--- src/rtl/gpr_commit_scheduler_pkg.sv ---
// Shared definitions for the GPR commit scheduler: default register-file
// address/word widths and the queued commit entry layout.
package gpr_commit_scheduler_pkg;

  localparam int GPR_ADDR_W = 5;
  localparam int GPR_DATA_W = 32;

  typedef struct packed {
    logic [GPR_ADDR_W-1:0] addr;
    logic [GPR_DATA_W-1:0] data;
  } commit_entry_t;

endpackage

--- src/rtl/gpr_commit_fifo.sv ---
// Dual-push, single-pop circular buffer holding pending GPR writes.
// Up to two entries are written per cycle (slot 0 older than slot 1), one is
// popped per cycle. Storage is exported so the top can search it for bypass.
module gpr_commit_fifo #(
  parameter int DEPTH  = 4,
  parameter int ADDR_W = 5,
  parameter int DATA_W = 32,
  parameter int PTR_W  = $clog2(DEPTH),
  parameter int CNT_W  = $clog2(DEPTH) + 1
) (
  input  logic                         clk,
  input  logic                         rst_n,
  input  logic [1:0]                   push_n,
  input  logic [ADDR_W-1:0]            push0_addr,
  input  logic [DATA_W-1:0]            push0_data,
  input  logic [ADDR_W-1:0]            push1_addr,
  input  logic [DATA_W-1:0]            push1_data,
  input  logic                         pop,
  output logic [CNT_W-1:0]             count,
  output logic [PTR_W-1:0]             rd_ptr,
  output logic [DEPTH-1:0][ADDR_W-1:0] mem_addr,
  output logic [DEPTH-1:0][DATA_W-1:0] mem_data
);

  logic [PTR_W-1:0] wr_ptr;
  logic [PTR_W-1:0] wr_ptr_next1;

  assign wr_ptr_next1 = wr_ptr + PTR_W'(1);

  // Pointer and occupancy bookkeeping; pointers wrap naturally at DEPTH.
  always_ff @(posedge clk or negedge rst_n) begin
    if (!rst_n) begin
      wr_ptr <= '0;
      rd_ptr <= '0;
      count  <= '0;
    end else begin
      wr_ptr <= wr_ptr + PTR_W'(push_n);
      rd_ptr <= rd_ptr + PTR_W'(pop);
      count  <= count + CNT_W'(push_n) - CNT_W'(pop);
    end
  end

  // Entry storage; contents are only meaningful while counted as occupied.
  always_ff @(posedge clk) begin
    if (push_n != 2'd0) begin
      mem_addr[wr_ptr] <= push0_addr;
      mem_data[wr_ptr] <= push0_data;
    end
    if (push_n == 2'd2) begin
      mem_addr[wr_ptr_next1] <= push1_addr;
      mem_data[wr_ptr_next1] <= push1_data;
    end
  end

endmodule

--- src/rtl/gpr_commit_scheduler.sv ---
// Sequences dual-lane ROB retire results onto the single GPR write port.
// Optional feature macro: GPR_COMMIT_BYPASS_EN enables youngest-match
// forwarding of pending entries on rd_hit*/rd_data*; otherwise those are 0.
module gpr_commit_scheduler
  import gpr_commit_scheduler_pkg::*;
#(
  parameter int DEPTH  = 4,
  parameter int ADDR_W = GPR_ADDR_W,
  parameter int DATA_W = GPR_DATA_W
) (
  input  logic                       clk,
  input  logic                       rst_n,
  input  logic                       cmt0_valid,
  input  logic [ADDR_W-1:0]          cmt0_addr,
  input  logic [DATA_W-1:0]          cmt0_data,
  input  logic                       cmt1_valid,
  input  logic [ADDR_W-1:0]          cmt1_addr,
  input  logic [DATA_W-1:0]          cmt1_data,
  output logic                       cmt_ready,
  output logic                       gpr_we,
  output logic [ADDR_W-1:0]          gpr_waddr,
  output logic [DATA_W-1:0]          gpr_wdata,
  input  logic [ADDR_W-1:0]          rd_addr0,
  input  logic [ADDR_W-1:0]          rd_addr1,
  output logic                       rd_hit0,
  output logic                       rd_hit1,
  output logic [DATA_W-1:0]          rd_data0,
  output logic [DATA_W-1:0]          rd_data1,
  output logic [$clog2(DEPTH):0]     pending_cnt,
  output logic                       idle
);

  localparam int PTR_W = $clog2(DEPTH);
  localparam int CNT_W = $clog2(DEPTH) + 1;

  logic [CNT_W-1:0]             count;
  logic [PTR_W-1:0]             rd_ptr;
  logic [DEPTH-1:0][ADDR_W-1:0] mem_addr;
  logic [DEPTH-1:0][DATA_W-1:0] mem_data;
  logic                         keep0;
  logic                         keep1;
  logic [1:0]                   push_n;
  logic [ADDR_W-1:0]            push0_addr;
  logic [DATA_W-1:0]            push0_data;

  // Ready only from the registered count so a same-cycle pop never helps.
  assign cmt_ready   = (CNT_W'(DEPTH) - count) >= CNT_W'(2);
  assign idle        = (count == '0);
  assign pending_cnt = count;

  // Writes to x0 are accepted by the handshake but dropped here.
  assign keep0  = cmt_ready && cmt0_valid && (cmt0_addr != '0);
  assign keep1  = cmt_ready && cmt1_valid && (cmt1_addr != '0);
  assign push_n = {1'b0, keep0} + {1'b0, keep1};

  // Compact lanes so a lone lane 1 lands in the first free slot.
  assign push0_addr = keep0 ? cmt0_addr : cmt1_addr;
  assign push0_data = keep0 ? cmt0_data : cmt1_data;

  // Head drains every cycle the queue is non-empty; outputs are zero when idle.
  assign gpr_we    = !idle;
  assign gpr_waddr = gpr_we ? mem_addr[rd_ptr] : '0;
  assign gpr_wdata = gpr_we ? mem_data[rd_ptr] : '0;

  gpr_commit_fifo #(
    .DEPTH  (DEPTH),
    .ADDR_W (ADDR_W),
    .DATA_W (DATA_W),
    .PTR_W  (PTR_W),
    .CNT_W  (CNT_W)
  ) u_fifo (
    .clk        (clk),
    .rst_n      (rst_n),
    .push_n     (push_n),
    .push0_addr (push0_addr),
    .push0_data (push0_data),
    .push1_addr (cmt1_addr),
    .push1_data (cmt1_data),
    .pop        (gpr_we),
    .count      (count),
    .rd_ptr     (rd_ptr),
    .mem_addr   (mem_addr),
    .mem_data   (mem_data)
  );

`ifdef GPR_COMMIT_BYPASS_EN
  logic [PTR_W-1:0] idx;

  // Walk oldest to youngest so the last (youngest) match wins.
  always_comb begin
    rd_hit0  = 1'b0;
    rd_hit1  = 1'b0;
    rd_data0 = '0;
    rd_data1 = '0;
    idx      = '0;
    for (int k = 0; k < DEPTH; k++) begin
      idx = rd_ptr + PTR_W'(k);
      if (CNT_W'(k) < count) begin
        if ((rd_addr0 != '0) && (mem_addr[idx] == rd_addr0)) begin
          rd_hit0  = 1'b1;
          rd_data0 = mem_data[idx];
        end
        if ((rd_addr1 != '0) && (mem_addr[idx] == rd_addr1)) begin
          rd_hit1  = 1'b1;
          rd_data1 = mem_data[idx];
        end
      end
    end
  end
`else
  logic unused_bypass;

  assign unused_bypass = ^{rd_addr0, rd_addr1};
  assign rd_hit0  = 1'b0;
  assign rd_hit1  = 1'b0;
  assign rd_data0 = '0;
  assign rd_data1 = '0;
`endif

endmodule

--- config.mk ---
export PLATFORM = asap7
export DESIGN_NAME = gpr_commit_scheduler
export DESIGN_NICKNAME = d
export VERILOG_FILES = /design/src/rtl/gpr_commit_scheduler_pkg.sv /design/src/rtl/gpr_commit_fifo.sv /design/src/rtl/gpr_commit_scheduler.sv
export SDC_FILE = /design/constraint.sdc
export NUM_CORES = 1
export LEC_CHECK = 0
export ABC_AREA = 1
export ABC_CLOCK_PERIOD_IN_PS = 530
export BUFFER_PORTS_ARGS = -buffer_cell BUFx4_ASAP7_75t_R
export CORE_ASPECT_RATIO = 0.8
export CORE_MARGIN = 1.2
export CORE_UTILIZATION = 52
export CORNER = BC
export CTS_CLUSTER_DIAMETER = 15
export DETAILED_ROUTE_END_ITERATION = 8
export PLACE_DENSITY = 0.75
export SETUP_SLACK_MARGIN = 40.0
export SYNTH_ARGS = -nofsm -noshare
export SYNTH_HDL_FRONTEND = slang
export SYNTH_SLANG_ARGS = --single-unit
--- constraint.sdc ---
# times in ps, capacitances in fF
create_clock -name clk -period 530 [get_ports clk]
set_input_delay 0 -clock clk [delete_from_list [all_inputs] [get_ports clk]]
set_output_delay 0 -clock clk [all_outputs]
set_load 2 [all_outputs]
# After elaboration in Yosys (flattened, before gate mapping)
# Index checks and enable logic that the tools add are counted.
[word_totals]
register_bits = 155
input_bits = 88
out_inout_bits = 109
wordCells = 60
[classes]
add_sub_neg = 7
magnitude_cmp = 6
n_eq_ne = 1
muxes = 24
reduce_logical = 11
[ops]
columns = ["op", "n"]
rows = [
  ["$bwmux W128", 2],
  ["$mux W128", 2],
  ["$mux W32", 5],
  ["$demux W32 S2", 2],
  ["$bmux W32 S2", 1],
  ["$bwmux W20", 2],
  ["$mux W20", 2],
  ["$mux W5", 5],
  ["$demux W5 S2", 2],
  ["$bmux W5 S2", 1],
  ["$reduce_bool A5 Y1", 2],
  ["$lt A2 B3 Y1 const B", 3],
  ["$logic_and A1 B1 Y1", 6],
  ["$ge A2 B1 Y1 const B", 2],
  ["$add A3 B2 Y3", 1],
  ["$ge A3 B2 Y1 const B", 1],
  ["$logic_not A3 Y1", 1],
  ["$sub A3 B1 Y3", 1],
  ["$sub A3 B3 Y3 const A", 1],
  ["$add A1 B1 Y2", 1],
  ["$add A2 B1 Y2", 1],
  ["$add A2 B1 Y2 const B", 1],
  ["$add A2 B2 Y2", 1],
  ["$eq A2 B2 Y1 const B", 1],
  ["2 further kinds", 2],
]

# Depth between registers and ports, before layout
# Gate-level depths: netlist (run 1).
[depth]
ltp_word = 9
depth_mapped = 10
mapped_depth_nobuf = 8

# By module
# From an unflattened synthesis (run 1), not the netlist that was laid out.
[hier_totals]
cells_unflattened = 1679
hier_area_um2 = 230.831
[modules_own_cells]
columns = ["mod", "instances", "cells_per_inst", "area_each_um2"]
rows = [
  ["gpr_commit_fifo", 1, 1251, 189.073],
  ["gpr_commit_scheduler", 1, 428, 41.757],
]

# Worst setup path before layout (run 1)
# No wires, ideal clock.
[synth_path]
path_type = "reg2reg"
start = "register u_fifo.count[1]"
end = "register u_fifo.mem_addr[5] (netlist bit)"
arrival_time_ps = 248.5
path_slack_ps = 266.2
path_stages_with_launch = 10
period_less_slack_ps = 263.8
cell_sequence = "DFFASRHQNx1 > OAI21x1 > INVx1 > OAI21x1 > NOR2x1 > OAI21x1 > BUFx2 > BUFx2 > NAND3x1 > NAND2x1"
[synth_via]
elab_chain_len = 9
elab_cells_between_ends = 14
cone_classes = "add/sub (2); order compare (1); eq/ne (1); mux (5); reduce/logical (5)"
[synth_lines]
columns = ["element", "line", "rtl"]
rows = [
  ["from (decl)", "gpr_commit_fifo.sv:19", "output logic [CNT_W-1:0] count,"],
  ["from (signal assigned)", "gpr_commit_fifo.sv:39", "count <= count + CNT_W'(push_n) - CNT_W'(pop);"],
  ["$sub A3 B3 Y3 *", "gpr_commit_scheduler.sv:47", "assign cmt_ready = (CNT_W'(DEPTH) - count) >= CNT_W'(2);"],
  ["$ge A3 B2 Y1 *", "gpr_commit_scheduler.sv:47", ""],
  ["$logic_and A1 B1 Y1, on equally long branches (2 in a row)", "gpr_commit_scheduler.sv:52, gpr_commit_scheduler.sv:53", ""],
  ["$add A1 B1 Y2 or $mux W5 (tied branches)", "gpr_commit_scheduler.sv:54, gpr_commit_scheduler.sv:57", ""],
  ["$reduce_bool A2 Y1 or $bwmux W20 (tied branches)", "gpr_commit_fifo.sv:45, gpr_commit_fifo.sv:46", ""],
  ["$mux W20", "gpr_commit_fifo.sv:45", "if (push_n != 2'd0) begin"],
  ["$bwmux W20", "gpr_commit_fifo.sv:50", "mem_addr[wr_ptr_next1] <= push1_addr;"],
  ["$mux W20 *", "gpr_commit_fifo.sv:49", "if (push_n == 2'd2) begin"],
  ["to (signal, indexed assignment)", "gpr_commit_fifo.sv:46", "mem_addr[wr_ptr] <= push0_addr;"],
  ["to (signal, indexed assignment)", "gpr_commit_fifo.sv:50", ""],
  ["to (decl)", "gpr_commit_fifo.sv:21", "output logic [DEPTH-1:0][ADDR_W-1:0] mem_addr,"],
]
# Mark *: on every way between the ends. The rest lies on a longest branch, timed or not.

# Worst setup path after layout (run 1)
[layout_path]
start = "register u_fifo.wr_ptr[0]"
end = "register u_fifo.mem_data[107] (netlist bit)"
[layout_via]
elab_chain_len = 8
elab_cells_between_ends = 15
cone_classes = "add/sub (1); order compare (4); mux (8); reduce/logical (2)"
[layout_lines]
columns = ["element", "line", "rtl"]
rows = [
  ["from (decl)", "gpr_commit_fifo.sv:25", "logic [PTR_W-1:0] wr_ptr;"],
  ["from (signal assigned)", "gpr_commit_fifo.sv:37", "wr_ptr <= wr_ptr + PTR_W'(push_n);"],
  ["parallel branches: the longest is 7 deep, another holds $lt A2 B3 Y1", "n/a", ""],
  ["$mux W128 *", "gpr_commit_fifo.sv:49", ""],
  ["to (signal, indexed assignment)", "gpr_commit_fifo.sv:47", "mem_data[wr_ptr] <= push0_data;"],
  ["to (signal, indexed assignment)", "gpr_commit_fifo.sv:51", "mem_data[wr_ptr_next1] <= push1_data;"],
  ["to (decl)", "gpr_commit_fifo.sv:22", "output logic [DEPTH-1:0][DATA_W-1:0] mem_data"],
]
# Mark *: on every way between the ends.

==> results.md, run 1 <==
- Status: finished clean
- Mapped Area: 187 um2
- Hold Fails Final Rpt: 0
- CTS Hold Bufs: 198
- Fmax: 2.70 GHz
- Initial core utilization: 52.9%
- # Post-CTS Setup Buffers: 0
- Share of layout cells above drive strength 1: 20.2%
- Worst-skew pair later-pin latency: 63 ps
- Final WL: 4150 um
- Hold Slack: 1.76 ps
- Synth Flop Type: DFFHQNx1
- RSZ-0062 raised after global routing: no
- Placed Area: 196 um2
- GRT Overall Usage: 11.1%
- Top Ports: 197
- Worst min-delay path class: input pin to flip-flop
- Seq. cell area: 45.8 um2
- Clock root buffer: BUFx4
- CTS H-tree depth: 4
- Clk_skew: 3.88 ps
- N_diodes: 0
- DRT antenna net count: 0
- DR WL M3: 2040 um
- Pwr/cell area: 18200 nW/um2
- Max FO, Critical Path: 29
- 1st-iter DRT viols: 169
- Synth async-reset ratio: 4.52%
- Seq cells post-synth: 155
- Largest net degree at the start of global routing: 77
- Die area: 457 um2
- First-pass GRT wire length: 6520 um
- CTS buffer count: 17
- Mapped Cells: 1663
- Dpl hpwl: 2500 um
- Reg2Reg Setup Slack: 159 ps
- Drt drc: 0
- Port buffer count: 120
- Slew margin rel.: 21.0%
- Area grow syn2layout: 15.9%
- Critical path startpoint category: flip-flop
- R2R cell count: 10
- Max Cap Viol: 0
- Mapped Avg Cell Area: 0.112 um2
- Fillers: 1857
- Yosys cell types: 23
- TritonRoute pass-1 iters: 4
- Worst slew pin tran: 253 ps
- Final setup violation count: 0
- Post-route cell area: 217 um2
- Die Ht: 19.4 um
- DR vias/cell: 6.75
- DR vias: 13900
- Area of the multi-input gates: 118 um2
- CP Data Required Time: 586 ps
- Fin nets: 2007
- Final min period: 371 ps
- CTS clk-pin slew, worst paths: 13 ps
- Syn. warnings: 1
- Capture point of the critical path: u_fifo.mem_data[107]$_DFF_P_
- Num Clock Sinks: 155
- FP Rows: 62
- Worst r2r dst: u_fifo.mem_data[107]$_DFF_P_
- Grt total ovfl: 0
- Pins over their slew limit: 0
- Worst setup EP type: flip-flop
- Critical Path Start: u_fifo.wr_ptr[0]$_DFF_PN0_
- WL M4: 396 um
- Total Neg Setup Slack: 0 ps
- Routed len/inst: 2.02 um
- Core area: 353 um2
- Vias in the first global route: 13300
- M2 WL: 1580 um
- Commonest non-fill, non-tap cell in the layout: NAND2x1
- R2R Path Start: u_fifo.wr_ptr[0]$_DFF_PN0_
- CTS tree: done
- Die W: 23.6 um
- CP arrival: 427 ps
- VDD IR max: 6.38 mV
- Final GP Congestion: 0.529
- Crit Path Class: flip-flop to flip-flop
- Final period util: 70.0%
- Post-synthesis sequential area ratio: 24.5%
- Clk buf depth: 2
- Leak: 125 nW
- Most frequent cells in the layout: NAND2x1 (346), INVx1 (239), NOR2x1 (232)
- Post-CTS sizing: 0
==> critical path, stage by stage (launching register included) <==
cell and delay [ps]:
DFFASRHQNx1 58, INVx1 14, NOR2x1 16, INVx1 60, NOR3x2 82, BUFx3 50, NAND2x1 19, NAND2x1 8
BUFx2 15, NOR2x1 7, BUFx2 14
==> flip-flops by register name (all words and copies together), names as in the netlist <==
name	count
u_fifo.count	3
u_fifo.mem_addr	20
u_fifo.mem_data	128
u_fifo.rd_ptr	2
u_fifo.wr_ptr	2
==> cells by family after synthesis <==
group                      Yosys count  synth area share, %
buffers and inverters              416                 12.6
and+or+nand+nor                    845                 49.8
xor gates and xnor gates             5                0.429
adders and majority gates            1                0.109
AOI/OAI and AO/OA                  239                 12.6
other                                2               0.0468
DFF                                155                 24.5
==> cell type report <==
type                    instances  area share (%)
clock buffers                  26            2.56
clock inverters                 6           0.215
inverters                     242            4.90
multi-input cells            1090            54.5
flip-flops and latches        155            21.1
well taps                     124            1.67
tie cells                      73            1.47
repair buffers                339            13.5
==> metal layers <==
metal	track usage [%]	vias up	share of wire [%]
M1	-	5513	-
M2	25.5	7444	38
M3	23.2	763	49
M4	2.28	146	9.5
M5	2.39	0	3.4
M6	0	0	0
M7	0	-	0
==> report_power, final <==
| part | switching (mW) | internal, mW |
|---|---|---|
| clock | 0.185 | 0.300 |
| sequential | 0.128 | 0.871 |
| combinational | 1.37 | 1.09 |
| total | 1.69 | 2.26 |
==> cell usage after synthesis (4+ instances only) <==
library cell,number,area [um2]
BUFx3,6,0.525
OAI21x1,43,5.02
NAND3x1,105,16.8
DFFASRHQNx1,7,2.65
AOI21x1,47,5.48
AO21x1,148,12.9
XOR2x2,4,0.642
NOR2x1,232,20.3
INVx1,242,10.6
DFFHQNx1,148,43.2
NAND2x1,347,30.4
NOR3x1,155,24.9
BUFx2,165,12.0
==> worst min path at each step <==
stage | cells after the start | start | slack, ps | endpoint
2_1_floorplan | 0 | rst_n | -17 | u_fifo.count[0]$_DFF_PN0_
3_3_place_gp | 1 | rst_n | 4 | u_fifo.rd_ptr[0]$_DFF_PN0_
3_5_place_dp | 1 | rst_n | 4 | u_fifo.rd_ptr[0]$_DFF_PN0_
4_1_cts | 7 | cmt1_data[3] | 0.04 | u_fifo.mem_data[3]$_DFF_P_
5_1_grt | 8 | cmt0_data[17] | 0.9 | u_fifo.mem_data[49]$_DFF_P_
6_report | 8 | cmt0_data[22] | 2 | u_fifo.mem_data[54]$_DFF_P_
==> metrics by stage <==
stage / utilization, % / power, mW / worst slack, ps / cells
floorplan: - / 2.93 / 266 / 1734
global placement: 55.4 / 3.34 / 183 / 1823
detailed placement: 55.5 / 3.37 / 182 / 1824
CTS: 61.3 / 3.94 / 162 / 2054
global route: 61.3 / 4.08 / 145 / 2055
finish: 61.3 / 3.94 / 159 / 2055
Note: power is estimated with default switching activity, not from simulation.
==> run 2: changes to the inputs <==
--- a/config.mk
+++ b/config.mk
@@ -5,8 +5,8 @@
 export SDC_FILE = /design/constraint.sdc
 export NUM_CORES = 1
 export LEC_CHECK = 0
-export ABC_AREA = 1
-export ABC_CLOCK_PERIOD_IN_PS = 530
+export ABC_AREA = 0
+export ABC_CLOCK_PERIOD_IN_PS = 354
 export BUFFER_PORTS_ARGS = -buffer_cell BUFx4_ASAP7_75t_R
 export CORE_ASPECT_RATIO = 0.8
 export CORE_MARGIN = 1.2
@@ -14,7 +14,7 @@
 export CORNER = BC
 export CTS_CLUSTER_DIAMETER = 15
 export DETAILED_ROUTE_END_ITERATION = 8
-export PLACE_DENSITY = 0.75
+export PLACE_DENSITY = 0.77
 export SETUP_SLACK_MARGIN = 40.0
 export SYNTH_ARGS = -nofsm -noshare
 export SYNTH_HDL_FRONTEND = slang
==> constraint.sdc (replaced) <==
# times in ps, capacitances in fF
create_clock -name clk -period 354 [get_ports clk]
set_input_delay 0 -clock clk [delete_from_list [all_inputs] [get_ports clk]]
set_output_delay 0 -clock clk [all_outputs]
set_load 2 [all_outputs]
==> run 2 against run 1 <==
Compared with the run above:
- largest cell class unchanged
- critical path depth down 6
- core utilization up 13 points
- cell area down 20%
- sequential cell count unchanged
- via count down 18%
==> results.md, run 2 <==
- Synth async-reset ratio: 4.52%
- Mapped Cells: 934
- DR vias: 11300
- CTS H-tree depth: 4
- Num Clock Sinks: 155
- CTS clk-pin slew, worst paths: 13 ps
- Fin nets: 1549
- CP max stage delay: 67 ps
- Crit path max-delay cell type: OA211x2
- Yosys cell types: 39
- Die area: 322 um2
- Vias in the first global route: 9395
- Worst min-delay path class: input pin to flip-flop
- Largest regs: u_fifo.mem_data x128, u_fifo.mem_addr x20, u_fifo.count x3
- Largest register FFs: 128
- Critical path startpoint category: flip-flop
- Top Ports: 197
- Port buffer count: 120
- Syn. warnings: 1
- Largest net degree at the start of global routing: 115
- TritonRoute pass-1 iters: 4
- FP Rows: 50
- Mapped Area: 126 um2
- Crit Path Class: flip-flop to output pin
- Crit path buffers/inverters: 2
- CP Data Required Time: 354 ps
- Switching Share: 35.9%
- Area grow syn2layout: 37.6%
- Largest cells by area after synthesis: DFFHQNx1 (34%), AOI221x1 (11%), OA211x2 (7.1%)
- Clk buf depth: 2
- Status: finished clean
- Worst setup EP type: output pin
- Fillers: 962
- Clock root buffer: BUFx4
- Seq cells post-synth: 155
- Worst slew pin tran: 306 ps
- Pwr/cell area: 28400 nW/um2
- Die Ht: 16.3 um
- Max Cap Viol: 0
- Final WL: 3540 um
- VDD IR max: 7.90 mV
- Commonest non-fill, non-tap cell in the layout: BUFx2
- 1st-iter DRT viols: 367
- Count leader, synth: DFFHQNx1
- Dpl hpwl: 1940 um
- Combinational fraction of design power: 56.1%
- Pins over their slew limit: 0
- Die W: 19.8 um
- Leak: 94.8 nW
- WL M4: 474 um
- Mapped Avg Cell Area: 0.134 um2
- Hold Slack: 0.324 ps
- Clk_skew: 3.65 ps
- Total Neg Setup Slack: 0 ps
- CP arrival: 333 ps
- M2 WL: 1160 um
- CTS tree: done
- Synth top area share: 34.4%
- Final Power: 4.91 mW
- Slew margin rel.: 4.36%
- Net Sw Power: 1.76 mW
- DR vias/cell: 7.20
- Post-synthesis sequential area ratio: 36.5%
- Most frequent cells in the layout: BUFx2 (429), DFFHQNx1 (148), INVx1 (131)
- Top Family by Delay on Critical Path: compound AO/OA/AOI/OAI gates
- CTS buffer count: 17
- Core area: 233 um2
- Fmax: 3.00 GHz
- RSZ-0062 raised after global routing: no
- Final period util: 94.0%
- N_diodes: 0
- Share of layout cells above drive strength 1: 56.3%
- DR WL M3: 1780 um
- Worst path cell trace: BUFx6f, OA211x2, OA21x2, BUFx4
- Max FO, Critical Path: 114
- Grt total ovfl: 0
- Top reg by flops: u_fifo.mem_data
- DRT antenna net count: 0
- Worst-skew pair later-pin latency: 63 ps
- Final min period: 333 ps
- Synth Flop Type: DFFHQNx1
- Hold Fails Final Rpt: 0
- Clock share of power: 13.4%
- Final GP Congestion: 0.557
- GRT Overall Usage: 11.8%
- Synth area leader: DFFHQNx1
- Routed len/inst: 2.25 um
- Final setup violation count: 0
- Pint: 3.15 mW
- Initial core utilization: 53.8%
- Most instantiated cells after synthesis: DFFHQNx1 (148), INVx1 (132), BUFx2 (115)
- Drt drc: 0
- First-pass GRT wire length: 4850 um
- Part of the power in registers: 30.5%
[run 2: power groups by stage]
stage               Sequential [mW]  Clock, mW  Combinational (mW)
finish                         1.50      0.657                2.75
global route                   1.51      0.676                2.85
CTS                            1.50      0.654                2.50
detailed placement             1.52          0                2.28
global placement               1.52          0                2.26
floorplan                      1.48          0                1.85
[run 2: per-stage QoR]
step | worst slack [ps] | util, % | area, um2 | cells
after detailed placement | 69.4 | 57.7 | 135 | 1107
after global placement | 74.5 | 57.7 | 135 | 1107
after CTS | 46.0 | 67.6 | 158 | 1369
after floorplan | 131 | - | 129 | 1005
final | 21.2 | 74.1 | 173 | 1573
after global routing | 42.0 | 74.1 | 173 | 1573
[run 2: worst register-to-register path, stage by stage (launching register included)]
cell	delay [ps]
DFFASRHQNx1	66
OA211x2	46
AO31x2	27
AND2x2	30
AO21x1	55
BUFx3	44
AOI221x1	15
BUFx2	16
[run 2: cell type report]
class | count | area (um2) | area share (%)
repair buffers | 574 | 46.0 | 26.6
tie cells | 73 | 3.19 | 1.85
multi-input cells | 505 | 62.6 | 36.2
well taps | 100 | 2.92 | 1.69
clock buffers | 18 | 3.81 | 2.20
flip-flops and latches | 155 | 45.8 | 26.5
clock inverters | 14 | 2.55 | 1.48
inverters | 134 | 5.90 | 3.42
[run 2: worst paths after layout]
kind | from | end | slack, ps | cells after the start
worst max-delay path | u_fifo.rd_ptr[0]$_DFF_PN0_ | gpr_wdata[6] | 21 | 4
worst min-delay path | cmt0_data[10] | u_fifo.mem_data[106]$_DFF_P_ | 0.3 | 6
worst max register to register | u_fifo.count[2]$_DFF_PN0_ | u_fifo.mem_data[113]$_DFF_P_ | 47 | 7
worst min register to register | u_fifo.mem_data[120]$_DFF_P_ | u_fifo.mem_data[120]$_DFF_P_ | 39 | 1
max in group asynchronous | rst_n | u_fifo.wr_ptr[1]$_DFF_PN0_ | 330 | 7
min in group asynchronous | rst_n | u_fifo.rd_ptr[0]$_DFF_PN0_ | 6 | 7
[run 2: timing repair]
| item | CTS | global route |
|---|---|---|
| resized for setup | 0 | 1 |
| hold buffers | 230 | 199 |
| setup buffers | 0 | 5 |
| hold endpoints to repair | 157 | 107 |
| setup endpoints to repair | 0 | 25 |
[run 2: logic make-up (layout without fill, tap and decap cells)]
kind of cell,Yosys count,after routing,share of synthesized area (%)
buffers and inverters,272,740,13.6
adder cells (fa/ha/maj),1,1,0.163
flip-flops,155,155,36.5
AO/OA/AOI/OAI,279,279,33.3
AND/OR/NAND/NOR,221,221,15.8
other,2,73,0.0697
XOR/XNOR,4,4,0.511
[run 2: per-layer routing]
metal | track usage (%) | vias up | share of wire [%]
M6 | 0 | 0 | 0
M5 | 3.47 | 0 | 3.8
M7 | 0 | - | 0
M1 | - | 4245 | -
M2 | 27.5 | 5974 | 33
M3 | 23.8 | 956 | 50
M4 | 2.81 | 153 | 13
==> run 3: changes to the inputs <==
--- a/config.mk
+++ b/config.mk
@@ -8,7 +8,6 @@
 export ABC_AREA = 0
 export ABC_CLOCK_PERIOD_IN_PS = 354
 export BUFFER_PORTS_ARGS = -buffer_cell BUFx4_ASAP7_75t_R
-export CORE_ASPECT_RATIO = 0.8
 export CORE_MARGIN = 1.2
 export CORE_UTILIZATION = 52
 export CORNER = BC
==> run 3 against run 2 <==
Compared with the run above:
- fmax increased by 11%
- hold slack improved by 0.58 ps
- combinational power about the same
- global-route usage decreased by 0.12 points
- critical path type is now flip-flop to flip-flop
- largest power group unchanged
==> results.md, run 3 (same netlist as run 2, synthesis figures left out) <==
- 1st-iter DRT viols: 296
- Slew margin rel.: 41.1%
- Final min period: 301 ps
- Reg2Reg Setup Slack: 53 ps
- Die W: 17.9 um
- DR vias/cell: 7.15
- Pwr/cell area: 28900 nW/um2
- CTS H-tree depth: 4
- Commonest non-fill, non-tap cell in the layout: BUFx2
- M2 WL: 1100 um
- Pins over their slew limit: 0
- Final GP Congestion: 0.549
- Total Neg Setup Slack: 0 ps
- Initial core utilization: 52.7%
- FP Rows: 57
- Area grow syn2layout: 38.0%
- WL M4: 430 um
- Dpl hpwl: 1910 um
- CTS clk-pin slew, worst paths: 13 ps
- First-pass GRT wire length: 4870 um
- R2R cell count: 7
- Worst min-delay path class: input pin to flip-flop
- Port buffer count: 120
- Hold Fails Final Rpt: 0
- Fmax: 3.32 GHz
- Core area: 239 um2
- Clock root buffer: BUFx4
- Die area: 322 um2
- Hold EP: u_fifo.wr_ptr[0]$_DFF_PN0_
- Fin nets: 1547
- DR vias: 11300
- GRT Overall Usage: 11.7%
- # Post-CTS Setup Buffers: 0
- Top Ports: 197
- Leak: 96.0 nW
- RSZ-0062 raised after global routing: no
- Final WL: 3530 um
- TritonRoute pass-1 iters: 4
- Final setup violation count: 0
- Worst setup EP type: flip-flop
- Largest register FFs: 128
- Largest regs: u_fifo.mem_data x128, u_fifo.mem_addr x20, u_fifo.count x3
- Critical path startpoint category: flip-flop
- Top reg by flops: u_fifo.mem_data
- Worst r2r dst: u_fifo.mem_data[127]$_DFF_P_
- DR WL M3: 1830 um
- Drt drc: 0
- CTS buffer count: 17
- Share of layout cells above drive strength 1: 56.2%
- Largest net degree at the start of global routing: 99
- Worst-skew pair later-pin latency: 63 ps
- Status: finished clean
- Clk buf depth: 2
- Grt total ovfl: 0
- Num Clock Sinks: 155
- VDD IR max: 11.7 mV
- Max FO, Critical Path: 18
- Die Ht: 17.9 um
- Final Power: 5.02 mW
- N_diodes: 0
- CP Data Required Time: 412 ps
- CP arrival: 358 ps
- Crit Path Class: flip-flop to flip-flop
- Clk_skew: 3.83 ps
- Routed len/inst: 2.23 um
- Max Cap Viol: 0
- Vias in the first global route: 9670
- HP Start: cmt0_valid
- DRT antenna net count: 0
- Hold path depth: 5
- CTS tree: done
- Most frequent cells in the layout: BUFx2 (431), DFFHQNx1 (148), INVx1 (132)
- R2R Path Start: u_fifo.count[2]$_DFF_PN0_
- Final period util: 85.0%
- Worst slew pin tran: 188 ps
[run 3: changes by cell type in the layout (fill, tap and decap cells not counted)]
cell | previous run | this run
BUFx6f | 5 | 3
INVx1 | 131 | 132
BUFx12 | 0 | 3
BUFx4 | 121 | 122
INVx6 | 4 | 1
INVx2 | 3 | 2
BUFx3 | 20 | 19
CKINVDCx8 | 1 | 0
CKINVDCx6p67 | 3 | 1
BUFx2 | 429 | 431
INVx5 | 1 | 3
INVx3 | 4 | 1
BUFx24 | 1 | 4
CKINVDCx5p33 | 1 | 0
[run 3: layout make-up]
cell class                      instances  area, um2
Multi-Input combinational cell        505       62.6
Clock inverter                          6      0.846
Tap cell                              114       3.32
Timing Repair Buffer                  572       45.7
Fill cell                            1050       65.2
Sequential cell                       155       45.8
Clock buffer                           26       5.99
Tie cell                               73       3.19
Inverter                              134       5.89
[run 3: worst max-delay path by stage]
stage / from / to / slack, ps / cells after the start
floorplan: u_fifo.wr_ptr[0]$_DFF_PN0_ / u_fifo.mem_data[44]$_DFF_P_ / 131 / 7
global placement: u_fifo.count[2]$_DFF_PN0_ / u_fifo.mem_data[127]$_DFF_P_ / 74 / 6
detailed placement: u_fifo.count[2]$_DFF_PN0_ / u_fifo.mem_data[127]$_DFF_P_ / 71 / 6
CTS: u_fifo.count[2]$_DFF_PN0_ / u_fifo.mem_data[119]$_DFF_P_ / 66 / 7
global route: u_fifo.count[2]$_DFF_PN0_ / u_fifo.mem_data[127]$_DFF_P_ / 48 / 7
finish: u_fifo.count[2]$_DFF_PN0_ / u_fifo.mem_data[127]$_DFF_P_ / 53 / 7
[run 3: per-stage QoR]
stage,hold WS (ps),cells,setup WS (ps),instance area (um2),utilization (%)
floorplan,-16.9,1005,131,129,-
global placement,4.29,1123,74.1,135,56.7
detailed placement,4.57,1123,71.5,135,56.7
CTS,-39.7,1387,65.9,159,66.6
global route,0.940,1585,48.4,173,72.7
finish,0.906,1585,53.0,173,72.7
[run 3: worst max-delay path, stage by stage, from the launching register on]
cell and delay, ps:
DFFASRHQNx1 65, OA211x2 43, AO31x2 26, AND2x2 27
AO21x1 50, BUFx6f 34, AO221x1 26, BUFx2 14
[run 3: metal layers]
layer,up-vias,global-route usage [%],share of wire [%]
M7,-,0,0
M6,0,0,0
M5,2,3.24,4.7
M4,194,3.23,12
M3,932,25.3,52
M2,5961,25.0,31
M1,4241,-,-
[run 3: power by group]
| part | switching [mW] | internal [mW] |
|---|---|---|
| clock network | 0.290 | 0.497 |
| logic | 1.23 | 1.50 |
| registers | 0.217 | 1.29 |
| total | 1.73 | 3.29 |
[run 3: repair_timing]
action,CTS,global route
hold buffers,232,198
endpoints found under the hold margin,157,92
gates resized for setup,0,0
